$ cat config.mk
export PLATFORM = ihp-sg13g2
export DESIGN_NAME = frame_buf_arb
export DESIGN_NICKNAME = d
export VERILOG_FILES = /design/src/rtl/frame_buf_arb.sv
export SDC_FILE = /design/constraint.sdc
export NUM_CORES = 1
export LEC_CHECK = 0
export ABC_AREA = 0
export BUFFER_PORTS_ARGS = -buffer_cell sg13g2_buf_4
export CORE_UTILIZATION = 35
export CTS_CLUSTER_DIAMETER = 80
export DETAILED_ROUTE_END_ITERATION = 8
export REMOVE_ABC_BUFFERS = 1
export SYNTH_ARGS = -nofsm -noshare
export SYNTH_HDL_FRONTEND = slang
export SYNTH_SLANG_ARGS = --single-unit
$ cat constraint.sdc
create_clock -name pll0_pll_clk_clk -period 1.9 [get_ports pll0_pll_clk_clk]
set_clock_uncertainty 0.15 [all_clocks]
set_input_delay 0.38 -clock pll0_pll_clk_clk [delete_from_list [all_inputs] [get_ports pll0_pll_clk_clk]]
set_output_delay 0.38 -clock pll0_pll_clk_clk [all_outputs]
set_load 0.05 [all_outputs]
$ cat src/rtl/frame_buf_arb.sv
// rtl/frame_buf_arb.sv - single-port frame-buffer arbiter with double-buffered frame regions
// Round-robin writer/reader sharing, strobe sequencing and frame swap once both sides finish.
module frame_buf_arb #(
    parameter int DATA_WIDTH  = 32,
    parameter int ADDR_WIDTH  = 29,
    parameter int FRAME_WORDS = 307200,
    parameter int ACC_CYC     = 2
) (
    input  logic                  pll0_pll_clk_clk,
    input  logic                  reset,
    input  logic                  wr_req,
    input  logic [DATA_WIDTH-1:0] wr_data,
    output logic                  wr_ack,
    input  logic                  rd_req,
    output logic [DATA_WIDTH-1:0] rd_data,
    output logic                  rd_valid,
    output logic                  frame_swap,
    output logic [ADDR_WIDTH-1:0] mem_wr_addr,
    output logic [ADDR_WIDTH-1:0] mem_rd_addr,
    output logic [DATA_WIDTH-1:0] mem_wr_data,
    output logic                  mem_wr_en_n,
    output logic                  mem_rd_en_n,
    input  logic [DATA_WIDTH-1:0] mem_rd_data
);

    localparam logic [ADDR_WIDTH-1:0] FRAME_BASE = ADDR_WIDTH'(FRAME_WORDS);
    localparam logic [ADDR_WIDTH-1:0] LAST_IDX   = ADDR_WIDTH'(FRAME_WORDS - 1);
    localparam int                    CW         = $clog2(ACC_CYC + 1);
    localparam logic [CW-1:0]         ACC_LAST   = CW'(ACC_CYC);

    typedef enum logic [1:0] {IDLE, WR, RD, REL} state_t;

    state_t                state;
    logic                  wr_buf, rd_buf;
    logic                  wr_done, rd_done;
    logic                  last_wr;          // 1: last grant was the writer
    logic [ADDR_WIDTH-1:0] wr_cnt, rd_cnt;
    logic [CW-1:0]         acc_cnt;

    logic                  wr_elig, rd_elig, grant_wr, grant_rd;
    logic [ADDR_WIDTH-1:0] wr_addr_next, rd_addr_next;

    always_comb begin
        wr_elig      = wr_req && !wr_done;
        rd_elig      = rd_req && !rd_done;
        grant_wr     = wr_elig && (!rd_elig || !last_wr);
        grant_rd     = rd_elig && (!wr_elig || last_wr);
        wr_addr_next = (wr_buf ? FRAME_BASE : '0) + wr_cnt;
        rd_addr_next = (rd_buf ? FRAME_BASE : '0) + rd_cnt;
    end

    always_ff @(posedge pll0_pll_clk_clk) begin
        if (reset) begin
            state       <= IDLE;
            wr_buf      <= 1'b0;
            rd_buf      <= 1'b1;
            wr_done     <= 1'b0;
            rd_done     <= 1'b0;
            last_wr     <= 1'b0;
            wr_cnt      <= '0;
            rd_cnt      <= '0;
            acc_cnt     <= '0;
            wr_ack      <= 1'b0;
            rd_valid    <= 1'b0;
            frame_swap  <= 1'b0;
            rd_data     <= '0;
            mem_wr_data <= '0;
            mem_wr_addr <= '0;
            mem_rd_addr <= '0;
            mem_wr_en_n <= 1'b1;
            mem_rd_en_n <= 1'b1;
        end else begin
            wr_ack     <= 1'b0;
            rd_valid   <= 1'b0;
            frame_swap <= 1'b0;
            case (state)
                IDLE: begin
                    // A pending swap always wins over new grants
                    if (wr_done && rd_done) begin
                        wr_buf     <= ~wr_buf;
                        rd_buf     <= ~rd_buf;
                        wr_done    <= 1'b0;
                        rd_done    <= 1'b0;
                        frame_swap <= 1'b1;
                    end else if (grant_wr) begin
                        mem_wr_data <= wr_data;
                        mem_wr_addr <= wr_addr_next;
                        mem_wr_en_n <= 1'b0;
                        acc_cnt     <= CW'(1);
                        last_wr     <= 1'b1;
                        state       <= WR;
                    end else if (grant_rd) begin
                        mem_rd_addr <= rd_addr_next;
                        mem_rd_en_n <= 1'b0;
                        acc_cnt     <= CW'(1);
                        last_wr     <= 1'b0;
                        state       <= RD;
                    end
                end
                WR, RD: begin
                    if (acc_cnt == ACC_LAST) begin
                        mem_wr_en_n <= 1'b1;
                        mem_rd_en_n <= 1'b1;
                        wr_ack      <= (state == WR);
                        state       <= REL;
                    end else begin
                        acc_cnt <= acc_cnt + CW'(1);
                    end
                end
                REL: begin
                    if (last_wr) begin
                        if (wr_cnt == LAST_IDX) begin
                            wr_cnt  <= '0;
                            wr_done <= 1'b1;
                        end else begin
                            wr_cnt <= wr_cnt + ADDR_WIDTH'(1);
                        end
                    end else begin
                        rd_data  <= mem_rd_data;
                        rd_valid <= 1'b1;
                        if (rd_cnt == LAST_IDX) begin
                            rd_cnt  <= '0;
                            rd_done <= 1'b1;
                        end else begin
                            rd_cnt <= rd_cnt + ADDR_WIDTH'(1);
                        end
                    end
                    state <= IDLE;
                end
                default: state <= IDLE;
            endcase
        end
    end

endmodule

-- Word level (Yosys, flattened, before mapping)
Cells that the tools add are included.
- register bits: 194
- input bits: 68
- output and inout port bits: 127
- word-level logic and storage cells: 114
- add/subtract/negate cells: 5
- equal/unequal tests: 18
- mux-type cells: 32
- bitwise logic cells: 9
- reduce and logical (&&, ||, !) cells: 32
- operators by type and width (operator ; count):
    19-bit by 29-bit adder with 29-bit output ; 2
    29-bit by 1-bit adder with 29-bit output (second input constant) ; 2
    29-bit by 19-bit equality test with 1-bit output (second input constant) ; 2
    29-bit two-way mux ; 2
    19-bit two-way mux ; 2
    2-bit != test (second input constant) ; 11
    4-bit AND reduction ; 5
    2-bit two-way mux ; 8
    1-bit two-way mux ; 14
    1-bit NOT ; 9
    3-bit AND reduction ; 3
    1-bit one-hot mux with 2 select lines ; 4
    2-bit equality test (second input constant) ; 3
    2-bit one-hot mux with 3 select lines ; 1
    2-bit AND reduction ; 3
    2-bit nonzero test ; 3
    2-bit OR reduction ; 3
    1-bit logical AND ; 5
    1-bit logical NOT ; 5
    5-bit AND reduction ; 1
    2-bit one-hot mux with 2 select lines ; 1
    3-bit != test (second input constant) ; 1
    3-bit OR reduction ; 1
    2-bit by 1-bit adder with 2-bit output (second input constant) ; 1
    other kinds (3) ; 4

-- Longest topological paths before layout
Gate-level depths: netlist of run 1.
- word-level depth: 9
- mapped depth: 9
- mapped depth without buffers: 5

-- Least setup slack after synthesis of run 1
Ideal clock, no wire load.
- path kind: reg2reg
- from: reg rd_cnt[0]
- to: reg rd_cnt[23]
- setup time: 126 ps
- arrival time: 1162 ps
- data required time: 1624 ps
- path slack: 462 ps
- stages on the path, launching flop included: 10
- buffers on the path: 4
- period minus slack after synthesis: 1438 ps
- cells stage by stage: dfrbpq_1 > buf_8 > nand4_1 > buf_1 > or4_1 > buf_4 > or4_1 > buf_4 > or3_1 > a21oi_1
- longest elaborated chain between the ends: 2
- elaborated cells between the ends (all ways): 3
- those cells by class: 1 x add/sub; 1 x eq/ne; 1 x mux
- RTL lines (what ; RTL line ; RTL):
    start, declared ; 37 ; logic [ADDR_WIDTH-1:0] wr_cnt, rd_cnt;
    start signal, assigned ; 125 ; rd_cnt <= rd_cnt + ADDR_WIDTH'(1);
    29-bit by 1-bit adder with 29-bit output or 29-bit by 19-bit equality test with 1-bit output (tied branches) ; 125, 121 ;
    29-bit two-way mux (*) ; 121 ; if (rd_cnt == LAST_IDX) begin
Every way passes the cells marked *; elsewhere a longest branch is shown, timed or not.
A chain may end at the register's enable or synchronous reset.

-- Final worst setup path of run 1
- from: reg wr_cnt[13]
- to: reg mem_wr_addr[24]
- longest elaborated chain between the ends: 1
- RTL lines (what ; RTL line ; RTL):
    start, declared ; 37 ;
    start signal, assigned ; 116 ; wr_cnt <= wr_cnt + ADDR_WIDTH'(1);
    19-bit by 29-bit adder with 29-bit output ; 48 ; wr_addr_next = (wr_buf ? FRAME_BASE : '0) + wr_cnt;
    end signal, assigned ; 87 ; mem_wr_addr <= wr_addr_next;
    end, declared ; 18 ; output logic [ADDR_WIDTH-1:0] mem_wr_addr,
No other way between the ends.

==> results of run 1 <==
-- worst paths after layout --
kind,to,slack (ns)
setup / recovery,mem_wr_addr[24],0.30
hold / removal,mem_wr_data[25],0.03
setup reg to reg,mem_wr_addr[24],0.30
hold reg to reg,rd_data[4],0.15
-- power by group --
group	internal [W]	total, W	switching [W]
registers	0.00577	0.00585	0.0000738
clock network	0.00250	0.00374	0.00124
logic	0.000413	0.00109	0.000676
total	0.00869	0.0107	0.00199
-- final cells by class --
type | instances | area share [%]
clock inverter | 2 | 0.04677
clock buffer | 49 | 6.461
timing repair buffer | 324 | 17.54
tie | 194 | 6.048
sequential | 194 | 40.83
multi-input combinational | 712 | 28.63
inverter | 19 | 0.4443
-- worst max-delay path: cells and delay by family, from the launching register on --
family	cells	cell delay, ns
buffers and inverters	1	0.18
DFF	1	0.26
and+or+nand+nor	1	0.11
AOI/OAI and AO/OA	3	0.65
xor gates and xnor gates	1	0.13
-- registers in the layout, indices dropped and copies added, names as in the netlist --
name	count
frame_swap	1
rd_valid	1
wr_ack	1
mem_wr_data	32
wr_done	1
state	2
mem_wr_addr	29
wr_buf	1
rd_cnt	29
wr_cnt	29
rd_data	32
rd_buf	1
mem_rd_addr	29
mem_wr_en_n	1
rd_done	1
acc_cnt	2
last_wr	1
mem_rd_en_n	1
-- cell usage in the layout, fill, tap and decap left out, types with 2 or more instances in the layout --
cell type	Yosys	routed
a21o_1	4	4
a21oi_1	139	139
a221oi_1	2	2
and2_1	10	10
and3_1	8	8
and4_1	8	8
buf_1	77	91
buf_16	0	16
buf_2	21	8
buf_4	6	194
buf_8	3	37
dfrbpq_1	194	194
dlygate4sd3_1	0	27
inv_1	19	21
mux2_1	2	2
nand2_1	212	212
nand2b_1	10	10
nand3_1	34	34
nand3b_1	11	11
nand4_1	21	21
nor2_1	76	76
nor2b_1	8	8
nor3_1	17	17
nor4_1	11	11
nor4_2	3	3
o21ai_1	44	44
or2_1	3	3
or3_1	4	4
or4_1	6	6
tiehi	1	194
xnor2_1	35	35
xor2_1	42	42
-- kinds of logic (layout without fill, tap and decap cells) --
group / after synthesis / in the layout
buffers and inverters: 126 / 394
other: 1 / 194
and+or+nand+nor: 443 / 443
AOI/OAI and AO/OA: 190 / 190
DFF: 194 / 194
xor gates and xnor gates: 77 / 77
muxes: 2 / 2
-- metrics by stage --
stage          hold WS (ns)  power, W  setup slack [ns]  cell area, µm²  std cells
5_1_grt            0.002659   0.01106            0.1614           23280       1494
2_1_floorplan        0.1310  0.006440           -0.3256           17680       1119
3_3_place_gp         0.1380  0.006944            0.2567           21320       1416
3_5_place_dp         0.1427  0.006958            0.2355           21320       1416
4_1_cts           0.0001124   0.01078            0.2714           23260       1493
6_report            0.03229   0.01068            0.2996           23280       1494
-- per-layer routing --
| layer | routed length (µm) | vias up | share of wire, % |
|---|---|---|---|
| Metal5 | 0 | - | 0 |
| Metal4 | 562 | 0 | 1.6 |
| Metal3 | 15000 | 73 | 43 |
| Metal2 | 19270 | 3463 | 55 |
| Metal1 | - | 4305 | - |
==> results.md, run 1 <==
* Max VDD drop at 0.009093 V
* First-pass GRT wire length at 54,630 µm
* Slew @ Worst Pin at 0.4441 ns
* Wire length per cell at 23.31 µm
* RSZ-0062 raised after global routing: no
* Root buffer cell: buf_8
* Area grow syn2layout at 35.45%
* Hold path cells at 3
* R2R cell count at 6
* Worst path slowest cell: a221oi_1
* Synth top area share at 55.30%
* Worst r2r src: wr_cnt[13]
* Flops & latches, synth at 194
* Metal3 usage at 11.09%
* Syn Inst Count at 1,033
* Initial antenna violation count at 0
* Maxcap violations at 0
* Via count at 7,841
* Outcome: complete, but fails checks
* Cell with the most instances after synthesis: nand2_1
* Startpoint types: register
* Detailed Routing Iterations Pass 1 at 4
* FF/Latch Area at 9504 µm²
* Post-Synthesis Cell Area at 17,190 µm²
* Nets at 1,562
* Die Wd at 256.6 µm
* Hold path start: wr_data[25]
* Drt drc at 0
* Final core occ at 47.98%
* Overflow after GRT at 0
* Largest net degree at the start of global routing at 17
* PortBufs at 194
* Ranking of synthesized cells by area: dfrbpq_1, nand2_1, a21oi_1
* # Taps at 0
* Crit path largest cell delay at 0.41 ns
* Clk pin slew, worst setup/hold paths at 0.03 ns
* Crit share post-route at 84.23%
* Synth area leader: dfrbpq_1
* Hold WC Path Type: in -> reg
* Crit path time final at 1.600 ns
* Dpl hpwl at 27,010 µm
* Final setup viols at 0
* Final ANT Viol Nets at 0
* Crit Path Category: reg -> reg
* Die area at 65,840 µm²
* Crit end category: register
* CP Cell Sequence: o21ai_1 -> a221oi_1 -> buf_8 -> nand3_1 -> xor2_1 -> a21oi_1
* Compound-Gate Fraction of Synth Area at 10.19%
* Core Box Area at 48,510 µm²
* XOR/XNOR Fraction of Synth Area at 6.503%
* CP required at 1.99 ns
* Mux cell area share after synthesis at 0.2111%
* Layout fillers at 2,828
* Diodes inserted at 0
* Unique masters post-synth at 32
* Initial Util at 35.43%
* Normalized max-slew margin at 82.29%
* GR peak layer: Metal2
* Sequential element share of the synthesized area at 55.30%
* # IOs at 195
* Average footprint of a synthesized cell at 16.64 µm²
* Main synth FF type: dfrbpq_1
* Total setup buffers inserted after CTS at 0
* Clock Sinks at 194
* Gpl congestion at 0.5131
* Die height at 256.6 µm
* WL final at 34,830 µm
* Post-CTS Hold Fix Bufs at 26
* Vias in the first global route at 8,152
* Worst setup path startpoint: wr_cnt[13]
* Fin. max-slew vios at 0
* CTS Buf Count at 49
* Total track usage at 7.045%
* Longest Clk Path Bufs at 3
* Setup tns final at 0 ns
* Layout cell share with drive strength beyond 1 at 17.34%
* Crit path DAT at 1.70 ns
* Metal2 GRT Util at 17.74%
* Failing checks: max-fanout violations
* Cell Pwr Density at 458.8 nW/µm²
* Clock latency on the worst-skew pair at 0.37 ns
* Metal4 Resource Use GR at 0%
* Multi-input gate area at 6664 µm²
* DRT iter0 DRCs at 332
* Yosys warnings at 1
* Commonest cells post-synth: nand2_1, dfrbpq_1, a21oi_1
* Max-fanout violation count at 1
* Largest family of logic cells by synthesized area: simple AND/OR/NAND/NOR gates
* Vias per cell at 5.248
* Leakage at 1721 nW
* Crit-path max FO at 8
* FMAX at 624.9 MHz
* H-tree depth at 5
* Post-cts resize count at 0
* Num rows at 58
* TritonCTS clock tree: done
* Hold Fails Final Rpt at 0
* Simple-gate share of the synthesized area at 21.88%
(Power assumes the default switching activity.)
==> run 2, diff against run 1 <==
==> constraint.sdc (replaced) <==
create_clock -name pll0_pll_clk_clk -period 1.45 [get_ports pll0_pll_clk_clk]
set_clock_uncertainty 0.15 [all_clocks]
set_input_delay 0.29 -clock pll0_pll_clk_clk [delete_from_list [all_inputs] [get_ports pll0_pll_clk_clk]]
set_output_delay 0.29 -clock pll0_pll_clk_clk [all_outputs]
set_load 0.05 [all_outputs]
==> run 2 against run 1 <==
Net effect:
- the flow still finishes with violations (max-fanout violations)
- count of clock-buffer cells in the layout did not move
- critical path depth did not move
- register-to-register slack got worse by 0.26 ns
- die area did not move
- sequential power rose by 31%
- final cell count rose by 8.5%
- combinational power rose by 48%
- via count rose by 5.4%
- largest cell class unchanged
==> results.md, run 2 (synthesis gave the netlist of run 1 again) <==
* Outcome: complete, but fails checks
* Failing checks: max-fanout violations
* # IOs at 195 (unchanged)
* H-tree depth at 5 (unchanged)
* CTS Buf Count at 49 (unchanged)
* Startpoint types: register
* Largest registers: mem_wr_data x32, rd_data x32
* Most frequent cells in the layout: nand2_1, buf_4, tiehi
* RSZ-0062 raised after global routing: yes
* Vias in the first global route at 8,699 (+6.7%)
* FMAX at 711.2 MHz (+14%)
* Core Box Area at 48,510 µm² (unchanged)
* Leakage at 1641 nW (-4.7%)
* Die Wd at 256.6 µm (unchanged)
* Layout cell share with drive strength beyond 1 at 19.49% (+2.2 points)
* Diodes inserted at 0 (unchanged)
* Crit Path Category: reg -> reg
* Gpl congestion at 0.5170 (+0.76%)
* Nets at 1,689 (+8.1%)
* Via count at 8,263 (+5.4%)
* Crit share post-route at 96.97% (+13 points)
* # Taps at 0 (unchanged)
* Clock latency on the worst-skew pair at 0.37 ns (about the same)
* Initial Util at 35.43% (unchanged)
* Longest Clk Path Bufs at 3 (unchanged)
* Max VDD drop at 0.009336 V (+2.7%)
* Crit path time final at 1.406 ns (-0.1943 ns)
* Max-fanout violation count at 1 (unchanged)
* Area grow syn2layout at 45.10%
* First-pass GRT wire length at 56,300 µm (+3.0%)
* Final ANT Viol Nets at 0 (unchanged)
* Clock Sinks at 194 (unchanged)
* TritonCTS clock tree: done
* Root buffer cell: buf_8
* GR peak layer: Metal2
* Die area at 65,840 µm² (unchanged)
* Hold Fails Final Rpt at 0 (unchanged)
* Most common library cell in the layout ignoring fill and taps: nand2_1
* Hold WC Path Type: in -> reg
* Power Total at 0.01419 W (+33%)
* Metal2 GRT Util at 18.04% (+0.30 points)
* Crit end category: register
* Fin. max-slew vios at 0 (unchanged)
* Detailed Routing Iterations Pass 1 at 4 (unchanged)
* Dpl hpwl at 27,610 µm (+2.2%)
* PortBufs at 194 (unchanged)
* Normalized max-slew margin at 90.41% (+8.1 points)
* Crit path DAT at 1.50 ns (-0.20 ns)
* WL final at 35,950 µm (+3.2%)
* Initial antenna violation count at 0 (unchanged)
* Largest net degree at the start of global routing at 17 (unchanged)
* Post-route setup slack at 0.04397 ns (-0.2557 ns)
* Total track usage at 7.194% (+0.15 points)
* Num rows at 58 (unchanged)
* Metal3 usage at 11.38% (+0.29 points)
* Cell Pwr Density at 569.2 nW/µm² (+24%)
* Crit-path max FO at 8 (unchanged)
* Die height at 256.6 µm (unchanged)
* Clk pin slew, worst setup/hold paths at 0.03 ns (about the same)
* DRT iter0 DRCs at 307 (-7.5%)
* Wire length per cell at 22.18 µm (-4.9%)
* Slew @ Worst Pin at 0.2404 ns (-0.2037 ns)
* Vias per cell at 5.097 (-2.9%)
* Drt drc at 0 (unchanged)
* Maxcap violations at 0 (unchanged)
* Final setup viols at 0 (unchanged)
* Metal4 Resource Use GR at 0% (unchanged)
* CP required at 1.54 ns (-0.45 ns)
* Overflow after GRT at 0 (unchanged)
* Setup WS pre-CTS at -0.03559 ns (-0.2711 ns)
run 2: cell types whose count changed in the layout (fill, tap and decap cells not counted), sizes merged:
cell,delta
dlygate4sd3,+38
buf,+89
run 2: final timing paths:
check             cells past startpoint  slack, ns         endpoint             from
setup / recovery                      6       0.04       rd_cnt[22]         state[0]
hold / removal                        4       0.13      mem_wr_en_n           rd_req
setup reg to reg                      6       0.04       rd_cnt[22]         state[0]
hold reg to reg                       2       0.15  mem_wr_data[11]  mem_wr_data[11]
run 2: area by class of cell:
class | count | area (µm²)
fillers | 2773 | 23580
flip-flops and latches | 194 | 9515
multi-input cells | 712 | 6730
repair buffers | 451 | 5666
clock buffers | 49 | 1504
tie cells | 194 | 1408
inverters | 19 | 103.4
clock inverters | 2 | 10.89
run 2: routing by layer:
| metal | wire length, µm | vias to the layer above |
|---|---|---|
| Metal3 | 15330 | 71 |
| Metal4 | 366 | 0 |
| Metal5 | 0 | - |
| Metal1 | - | 4550 |
| Metal2 | 20250 | 3642 |
run 2: worst max-delay path: stages, from the launching register on:
cell and delay (ns):
dfrbpq_2 0.20, nand3b_1 0.19, or4_1 0.25, or4_1 0.19, buf_4 0.10, or3_1 0.13
a21oi_1 0.07
run 2: stage by stage:
stage / instances / hold WS [ns] / area, µm² / setup TNS, ns / util (%)
after CTS: 1601 / 0.1053 / 24680 / 0 / 50.86
after floorplan: 1119 / 0.1310 / 17680 / -71.68 / -
after global routing: 1621 / 0.1222 / 24940 / -0.2269 / 51.40
after global placement: 1484 / 0.1368 / 22080 / 0 / 45.52
final: 1621 / 0.1276 / 24940 / 0 / 51.40
after detailed placement: 1484 / 0.1411 / 22080 / -0.1045 / 45.52
run 2: timing repair:
action	in CTS	in global routing
pin swaps	3	14
endpoints found under the setup margin	7	136
hold buffers	65	0
gates resized for setup	0	25
setup buffers	1	20
endpoints found under the hold margin	65	0
run 2: where the power goes:
| part | switching [W] | internal [W] | total [W] |
|---|---|---|---|
| Combinational | 0.000917 | 0.000695 | 0.00161 |
| Sequential | 0.0000956 | 0.00757 | 0.00766 |
| Clock | 0.00164 | 0.00328 | 0.00492 |
| Total | 0.00265 | 0.0115 | 0.0142 |
